[src/rtl/morse_receiver.sv]
// Morse receiver: classifies light marks into dots/dashes, groups them into letters and decodes 3-bit codes.
// Optional macro MORSE_RX_SYNC_EN inserts a 2-flop input synchronizer in front of the sampling logic.
module morse_receiver #(
  parameter logic [26:0] DOT_MAX = 27'd50000000,
  parameter logic [26:0] GAP_END = 27'd50000000
) (
  input  logic       clk,
  input  logic       resetn,
  input  logic       light,
  output logic [2:0] letter,
  output logic       valid,
  output logic       error,
  output logic       busy
);

  typedef enum logic [1:0] {IDLE, MARK, SPACE, EMIT} state_t;

  state_t      state;
  logic [26:0] timer;
  logic [26:0] timer_inc;
  logic [3:0]  bits;
  logic [2:0]  count;
  logic        overflow;
  logic        s;
  logic        is_dash;
  logic        gap_done;
  logic        match;
  logic [2:0]  code;

`ifdef MORSE_RX_SYNC_EN
  logic sync1, sync2;

  always_ff @(posedge clk or negedge resetn) begin
    if (!resetn) begin
      sync1 <= 1'b0;
      sync2 <= 1'b0;
    end else begin
      sync1 <= light;
      sync2 <= sync1;
    end
  end

  assign s = sync2;
`else
  assign s = light;
`endif

  assign timer_inc = (timer == '1) ? timer : timer + 27'd1;
  // Timer is cleared on each transition, so the run length is timer+1 for a mark
  // and timer+2 for a space (the sample that ended the mark counts as the first low).
  assign is_dash  = (timer >= DOT_MAX);
  assign gap_done = (({1'b0, timer} + 28'd2) >= {1'b0, GAP_END});

  always_comb begin
    match = 1'b1;
    code  = '0;
    case ({count, bits})
      {3'd2, 4'b0010}: code = 3'd0;
      {3'd4, 4'b0001}: code = 3'd1;
      {3'd4, 4'b0101}: code = 3'd2;
      {3'd3, 4'b0001}: code = 3'd3;
      {3'd1, 4'b0000}: code = 3'd4;
      {3'd4, 4'b0100}: code = 3'd5;
      {3'd3, 4'b0111}: code = 3'd6;
      {3'd4, 4'b1111}: code = 3'd7;
      default:         match = 1'b0;
    endcase
  end

  always_ff @(posedge clk or negedge resetn) begin
    if (!resetn) begin
      state    <= IDLE;
      timer    <= '0;
      bits     <= '0;
      count    <= '0;
      overflow <= 1'b0;
      letter   <= '0;
      valid    <= 1'b0;
      error    <= 1'b0;
      busy     <= 1'b0;
    end else begin
      valid <= 1'b0;
      error <= 1'b0;
      case (state)
        IDLE: begin
          timer <= '0;
          if (s) begin
            state <= MARK;
            busy  <= 1'b1;
          end
        end
        MARK: begin
          if (s) begin
            timer <= timer_inc;
          end else begin
            if (count == 3'd4) begin
              overflow <= 1'b1;
            end else begin
              bits[count[1:0]] <= is_dash;
              count            <= count + 3'd1;
            end
            timer <= '0;
            state <= SPACE;
          end
        end
        SPACE: begin
          if (s) begin
            timer <= '0;
            state <= MARK;
          end else if (gap_done) begin
            state <= EMIT;
          end else begin
            timer <= timer_inc;
          end
        end
        EMIT: begin
          if (match && !overflow) begin
            letter <= code;
            valid  <= 1'b1;
          end else begin
            error <= 1'b1;
          end
          count    <= '0;
          bits     <= '0;
          overflow <= 1'b0;
          timer    <= '0;
          busy     <= 1'b0;
          state    <= IDLE;
        end
        default: state <= IDLE;
      endcase
    end
  end

endmodule

[config.mk]
export PLATFORM = ihp-sg13g2
export DESIGN_NAME = morse_receiver
export DESIGN_NICKNAME = d
export VERILOG_FILES = /design/src/rtl/morse_receiver.sv
export SDC_FILE = /design/constraint.sdc
export NUM_CORES = 1
export LEC_CHECK = 0
export ABC_CLOCK_PERIOD_IN_PS = 2000
export BUFFER_PORTS_ARGS = -buffer_cell sg13g2_buf_2
export CORE_AREA = 20 20 110 113
export DETAILED_ROUTE_END_ITERATION = 16
export DIE_AREA = 0 0 130 133
export GPL_TIMING_DRIVEN = 0
export PLACE_DENSITY = 0.89
export SLEW_MARGIN = 20
export SYNTH_ARGS = -nofsm -noshare
export SYNTH_HDL_FRONTEND = slang
export SYNTH_SLANG_ARGS = --single-unit
[constraint.sdc]
create_clock -name clk -period 2 [get_ports clk]
set_clock_uncertainty 0.2 [all_clocks]
set_input_delay 0.4 -clock clk [delete_from_list [all_inputs] [get_ports clk]]
set_output_delay 0.4 -clock clk [all_outputs]
set_load 0.01 [all_outputs]
==> impl_metrics.toml, run 1 <==
[die]
rows = 23
dieHeight_um = 133
design.core.area_um2 = 7800
start_util_pct = 61.9
io_pins = 9
chipWidth_um = 130
fp.dieArea_um2 = 17300
nWellTaps = 0

[cts]
root_buffer = "buf_4"
insertion_delay_ns = 0.23
htreeDepth = 3
clk_path_buf_depth = 2
cts_hold_buf = 0
cts_tree = "done"
clock_sinks = 43
cts_made_buffers = 9
clk_pin_slew_worst_paths_ns = 0.05

[sta]
slew_headroom_pct = 85.3
drv_fanout = 0
rsz0062_at_grt = "no"
whs_ns = 0.108
period_needed_ns = 1.86
tightestPinTransition_ns = 0.368
maxSlewViolCount = 0
fmax_ghz = 0.537
finalHoldViolCount = 0
setup_viol = 0
fin_crit_sh_pct = 93.1

[worst_setup_path]
reg2reg_slack_ns = 0.14
r2r_end = "timer[11]"
required_ns = 1.91
cp-end-kind = "flip-flop"
cp_max_fo = 8
r2r-start = "timer[20]"
worstSetupPathType = "flip-flop to flip-flop"
endpoint = "timer[11]"
rr_worst_depth = 11
critPathLaunchType = "flip-flop"
arrival_ns = 1.77
worstSetupStartpoint = "timer[20]"

[synthesis]
syn_inst = 341
syn_avg_cell_area_um2 = 14.2
synth_top_area_cell = "dfrbpq_1"
ys_warn_count = 1
syn_nets = 344
synth_area_leaders = "dfrbpq_1, o21ai_1, a22oi_1"
synth_cell_types = 32
synth_ff_type = "dfrbpq_1"
synth_top_area_share_pct = 43.6
syn_area_um2 = 4830
ys_seq_area_share_pct = 43.6
ys_ff_latch = 43

[routing]
vias = 2669
routed_wl_um = 9390
wl_per_cell_um = 23.9
drtIter0Drc = 222
ant_nets = 0
drt_pre_antenna_iters = 4
routed_via_density = 6.79
drc = 0

[finish]
fillers = 381
final_cell_mix = "o21ai_1, dfrbpq_1, buf_1"
multi_input_area_um2 = 2410
final_area_um2 = 5310
final_nets = 393
regArea_um2 = 2110
mostFrequentLayoutCell = "o21ai_1"
area_growth_pct = 10.0
final_layout_size_suffix_gt1_share_pct = 8.91
n_antenna_cell = 0

[global_routing]
grt_pass1_wl_um = 15000
overflow = 0
grt_max_degree = 9
grt_pass1_vias = 2538
grt_use_total_pct = 7.57
antenna_found_initial = 0

[place]
routabilityCongestion = 0.481
place_area_um2 = 5080
io_buffer_count = 8
dp_hpwl_um = 7080

[min_path]
hold_path.class = "flip-flop to flip-flop"

[pwr]
ir_worst_vdd_mv = 4.37
power-per-cell-area_nw_per_um2 = 356
leakagePower_nw = 181

[job]
cap_violations = 0

[status]
status = "completed"
[cells by family (layout without fill, tap and decap cells)]
| family | after synthesis | in the layout | share of synthesized area [%] |
|---|---|---|---|
| and+or+nand+nor | 151 | 151 | 29.6 |
| AOI/OAI and AO/OA | 93 | 93 | 18.7 |
| DFF | 43 | 43 | 43.6 |
| xor gates and xnor gates | 2 | 2 | 0.601 |
| buffers and inverters | 50 | 102 | 6.73 |
| muxes | 2 | 2 | 0.751 |
[worst min path at each step]
| stage | slack, ns | depth (start not counted) | start | to |
|---|---|---|---|---|
| finish | 0.11 | 2 | letter[0] | letter[0] |
| global route | 0.12 | 2 | letter[0] | letter[0] |
| CTS | 0.11 | 2 | timer[15] | timer[15] |
| detailed placement | 0.09 | 2 | timer[5] | timer[5] |
| global placement | 0.09 | 2 | timer[21] | timer[21] |
| floorplan | 0.07 | 2 | timer[21] | timer[21] |
[layout make-up]
type / count / area share [%]
Multi-Input combinational cell: 248 / 45.3
Sequential cell: 43 / 39.7
Buffer: 18 / 2.83
Clock buffer: 9 / 2.46
Inverter: 32 / 3.31
Timing Repair Buffer: 38 / 5.87
Clock inverter: 5 / 0.512
[cell usage after synthesis (all sizes together), types with 11 or more instances]
master	instances
nand2	21
nand4	11
inv	32
a21oi	22
dfrbpq	43
buf	18
and2	11
nor2	23
a22oi	20
o21ai	46
nand3	21
nand2b	13
[routing by layer]
metal,wire (um),global-route usage (%),vias up
Metal5,14,0,-
Metal4,846,0.277,4
Metal3,3860,10.9,144
Metal2,4670,20.6,1190
Metal1,-,-,1331
[power by group]
group / internal, mW / switching [mW]
logic: 0.0924 / 0.181
clock network: 0.173 / 0.199
registers: 1.23 / 0.0237
[registers in the layout, summed over array words and instances, names as in the netlist]
| name | count |
|---|---|
| bits | 4 |
| busy | 1 |
| count | 3 |
| error | 1 |
| letter | 3 |
| overflow | 1 |
| state | 2 |
| timer | 27 |
| valid | 1 |
[through the flow]
step | TNS, ns | cells | power, mW | utilization [%] | setup WS [ns]
after floorplan | 0 | 341 | 1.44 | - | 0.405
after global placement | 0 | 349 | 1.50 | 62.8 | 0.172
after detailed placement | -0.398 | 373 | 1.53 | 65.1 | -0.0538
after CTS | 0 | 387 | 1.90 | 67.1 | 0.00306
after global routing | 0 | 393 | 1.97 | 68.1 | 0.0115
final | 0 | 393 | 1.89 | 68.1 | 0.138
[worst max-delay path: stages (launching register included)]
cell,delay [ns]
dfrbpq_1,0.23
and4_1,0.19
and2_1,0.10
buf_1,0.08
buf_2,0.13
o21ai_1,0.09
a221oi_1,0.16
buf_2,0.13
buf_1,0.11
buf_2,0.16
nor2_1,0.08
a21oi_1,0.08
[what timing repair did]
item | CTS | global route
gates resized for setup | 3 | 6
setup endpoints to repair | 15 | 24
setup buffers | 0 | 6
pin swaps | 0 | 2
(Power assumes the default switching activity.)
==> inputs of run 2 (changes only) <==
--- a/config.mk
+++ b/config.mk
@@ -7,10 +7,13 @@
 export LEC_CHECK = 0
 export ABC_CLOCK_PERIOD_IN_PS = 2000
 export BUFFER_PORTS_ARGS = -buffer_cell sg13g2_buf_2
+export CAP_MARGIN = 30
 export CORE_AREA = 20 20 110 113
+export CTS_CLUSTER_DIAMETER = 120
 export DETAILED_ROUTE_END_ITERATION = 16
 export DIE_AREA = 0 0 130 133
 export GPL_TIMING_DRIVEN = 0
+export MAX_ROUTING_LAYER = Metal4
 export PLACE_DENSITY = 0.89
 export SLEW_MARGIN = 20
 export SYNTH_ARGS = -nofsm -noshare
==> run 2 against run 1 <==
Effect of this change: sequential power barely moved; critical endpoint is now timer[23]; count of clock-buffer cells in the layout did not move; highest routed layer is now Metal4; design area did not move; fmax is 0.66% lower; critical path type unchanged; via count decreased by 1.0%; utilization is the same; final cell count unchanged.
==> impl_metrics.toml, run 2 (same netlist as run 1, synthesis figures left out) <==
[status]
status = "completed"

[global_routing]
grt_use_total_pct = 10.6
overflow = 0
antenna_found_initial = 0
grt_pass1_wl_um = 15100
grt_pass1_vias = 2545
grt_max_degree = 9

[cts]
clock_sinks = 43
cts_tree = "done"
htreeDepth = 3
clk_pin_slew_worst_paths_ns = 0.05
clk_path_buf_depth = 2
insertion_delay_ns = 0.23
root_buffer = "buf_4"
cts_hold_buf = 0
cts_made_buffers = 9

[finish]
final_layout_size_suffix_gt1_share_pct = 8.91
final_nets = 393
largest_reg_flops = 27
final_area_um2 = 5310
fillers = 381
reg_top3 = "timer (27), bits (4)"
area_growth_pct = 10.0
n_antenna_cell = 0
final_cell_mix = "o21ai_1, dfrbpq_1, buf_1"
mostFrequentLayoutCell = "o21ai_1"
regMostFlops = "timer"

[sta]
maxSlewViolCount = 0
period_needed_ns = 1.87
rsz0062_at_grt = "no"
fmax_ghz = 0.533
finalHoldViolCount = 0
fin_ws_ns = 0.125
setup_viol = 0
tightestPinTransition_ns = 0.345
drv_fanout = 0
slew_headroom_pct = 86.2
fin_crit_sh_pct = 93.7

[worst_setup_path]
slowest_delay_ns = 0.23
crit_path_cell_trace = "and4_1 > and2_1 > buf_1 > buf_2 > o21ai_1 > a221oi_1 > buf_2 > buf_1 > buf_4 > o21ai_1 > nor2b_1"
worstSetupPathType = "flip-flop to flip-flop"
arrival_ns = 1.79
critPathLaunchType = "flip-flop"
cp-end-kind = "flip-flop"
crit_slowest_cell = "dfrbpq_1"
cp_max_fo = 8
required_ns = 1.92

[routing]
routed_via_density = 6.72
wl_metal3_um = 3830
routed_wl_um = 9310
drt_pre_antenna_iters = 4
wl_per_cell_um = 23.7
vias = 2641
top_layer = "Metal4"
drc = 0
metal2Wirelength_um = 4580
route.metal4.wl_um = 898
drtIter0Drc = 224
ant_nets = 0

[pwr]
p_seq_share_pct = 65.9
power-per-cell-area_nw_per_um2 = 356
power.share.combinational_pct = 14.4
clkPwrFrac_pct = 19.6
p_sw_mw = 0.404
ir_worst_vdd_mv = 4.35
leakagePower_nw = 181
p_sw_share_pct = 21.3
p_int_mw = 1.49

[die]
dieHeight_um = 133
start_util_pct = 61.9
nWellTaps = 0
fp.dieArea_um2 = 17300
rows = 23
design.core.area_um2 = 7800
chipWidth_um = 130
io_pins = 9

[min_path]
hold_path.class = "flip-flop to flip-flop"

[place]
routabilityCongestion = 0.592
place_area_um2 = 5080
dp_slack_ns = -0.0538
dp_hpwl_um = 7080
io_buffer_count = 8

[job]
cap_violations = 0
==> run 2: cell counts in the layout (fill, tap and decap cells not counted) <==
No cell type changed its count.
==> run 2: path summary, 6_finish.rpt <==
path,startpoint,to,slack [ns],cells after the start
hold / removal,letter[0],letter[0],0.11,2
hold reg to reg,letter[0],letter[0],0.11,2
max in group asynchronous,resetn,timer[3],0.98,3
min in group asynchronous,resetn,timer[26],0.29,2
setup reg to reg,timer[20],timer[23],0.13,11
setup / recovery,timer[20],timer[23],0.13,11
==> run 2: final cells by class <==
type                       instances  area [um2]  share of cell area, %
multi-input combinational        248        2410                   45.3
clock buffer                       9         131                   2.46
sequential                        43        2110                   39.7
buffer                            18         151                   2.83
inverter                          32         176                   3.31
clock inverter                     5        27.2                  0.512
timing repair buffer              38         312                   5.87
==> run 2: routing by layer <==
layer	vias to the layer above	global-route usage [%]
Metal5	-	-
Metal1	1334	-
Metal3	126	10.9
Metal2	1181	20.6
Metal4	0	0.277
==> run 2: metrics by stage <==
step	hold slack (ns)	setup TNS, ns	std cells	power (mW)	utilization, %
2_1_floorplan	0.0706	0	341	1.44	-
3_3_place_gp	0.0868	0	349	1.50	62.8
3_5_place_dp	0.0937	-0.398	373	1.53	65.1
4_1_cts	0.110	0	387	1.90	67.1
5_1_grt	0.123	0	393	1.97	68.1
6_report	0.108	0	393	1.89	68.1
==> run 2: timing repair <==
item / in CTS / in global routing
gates cloned: 0 / 0
pin swaps: 0 / 2
endpoints found under the setup margin: 15 / 24
setup buffers: 0 / 6
resized for setup: 3 / 6
==> run 2: worst max-delay path: cells and delay by family (launching register included) <==
kind / cells / cell delay (ns)
buffers and inverters: 5 / 0.63
and+or+nand+nor: 3 / 0.37
DFF: 1 / 0.23
AOI/OAI and AO/OA: 3 / 0.34
==> run 2: power groups by stage <==
stage,logic (mW),clock network [mW],registers [mW]
floorplan,0.170,0,1.27
global placement,0.227,0,1.27
detailed placement,0.267,0,1.26
CTS,0.268,0.379,1.25
global route,0.302,0.415,1.25
finish,0.273,0.372,1.25
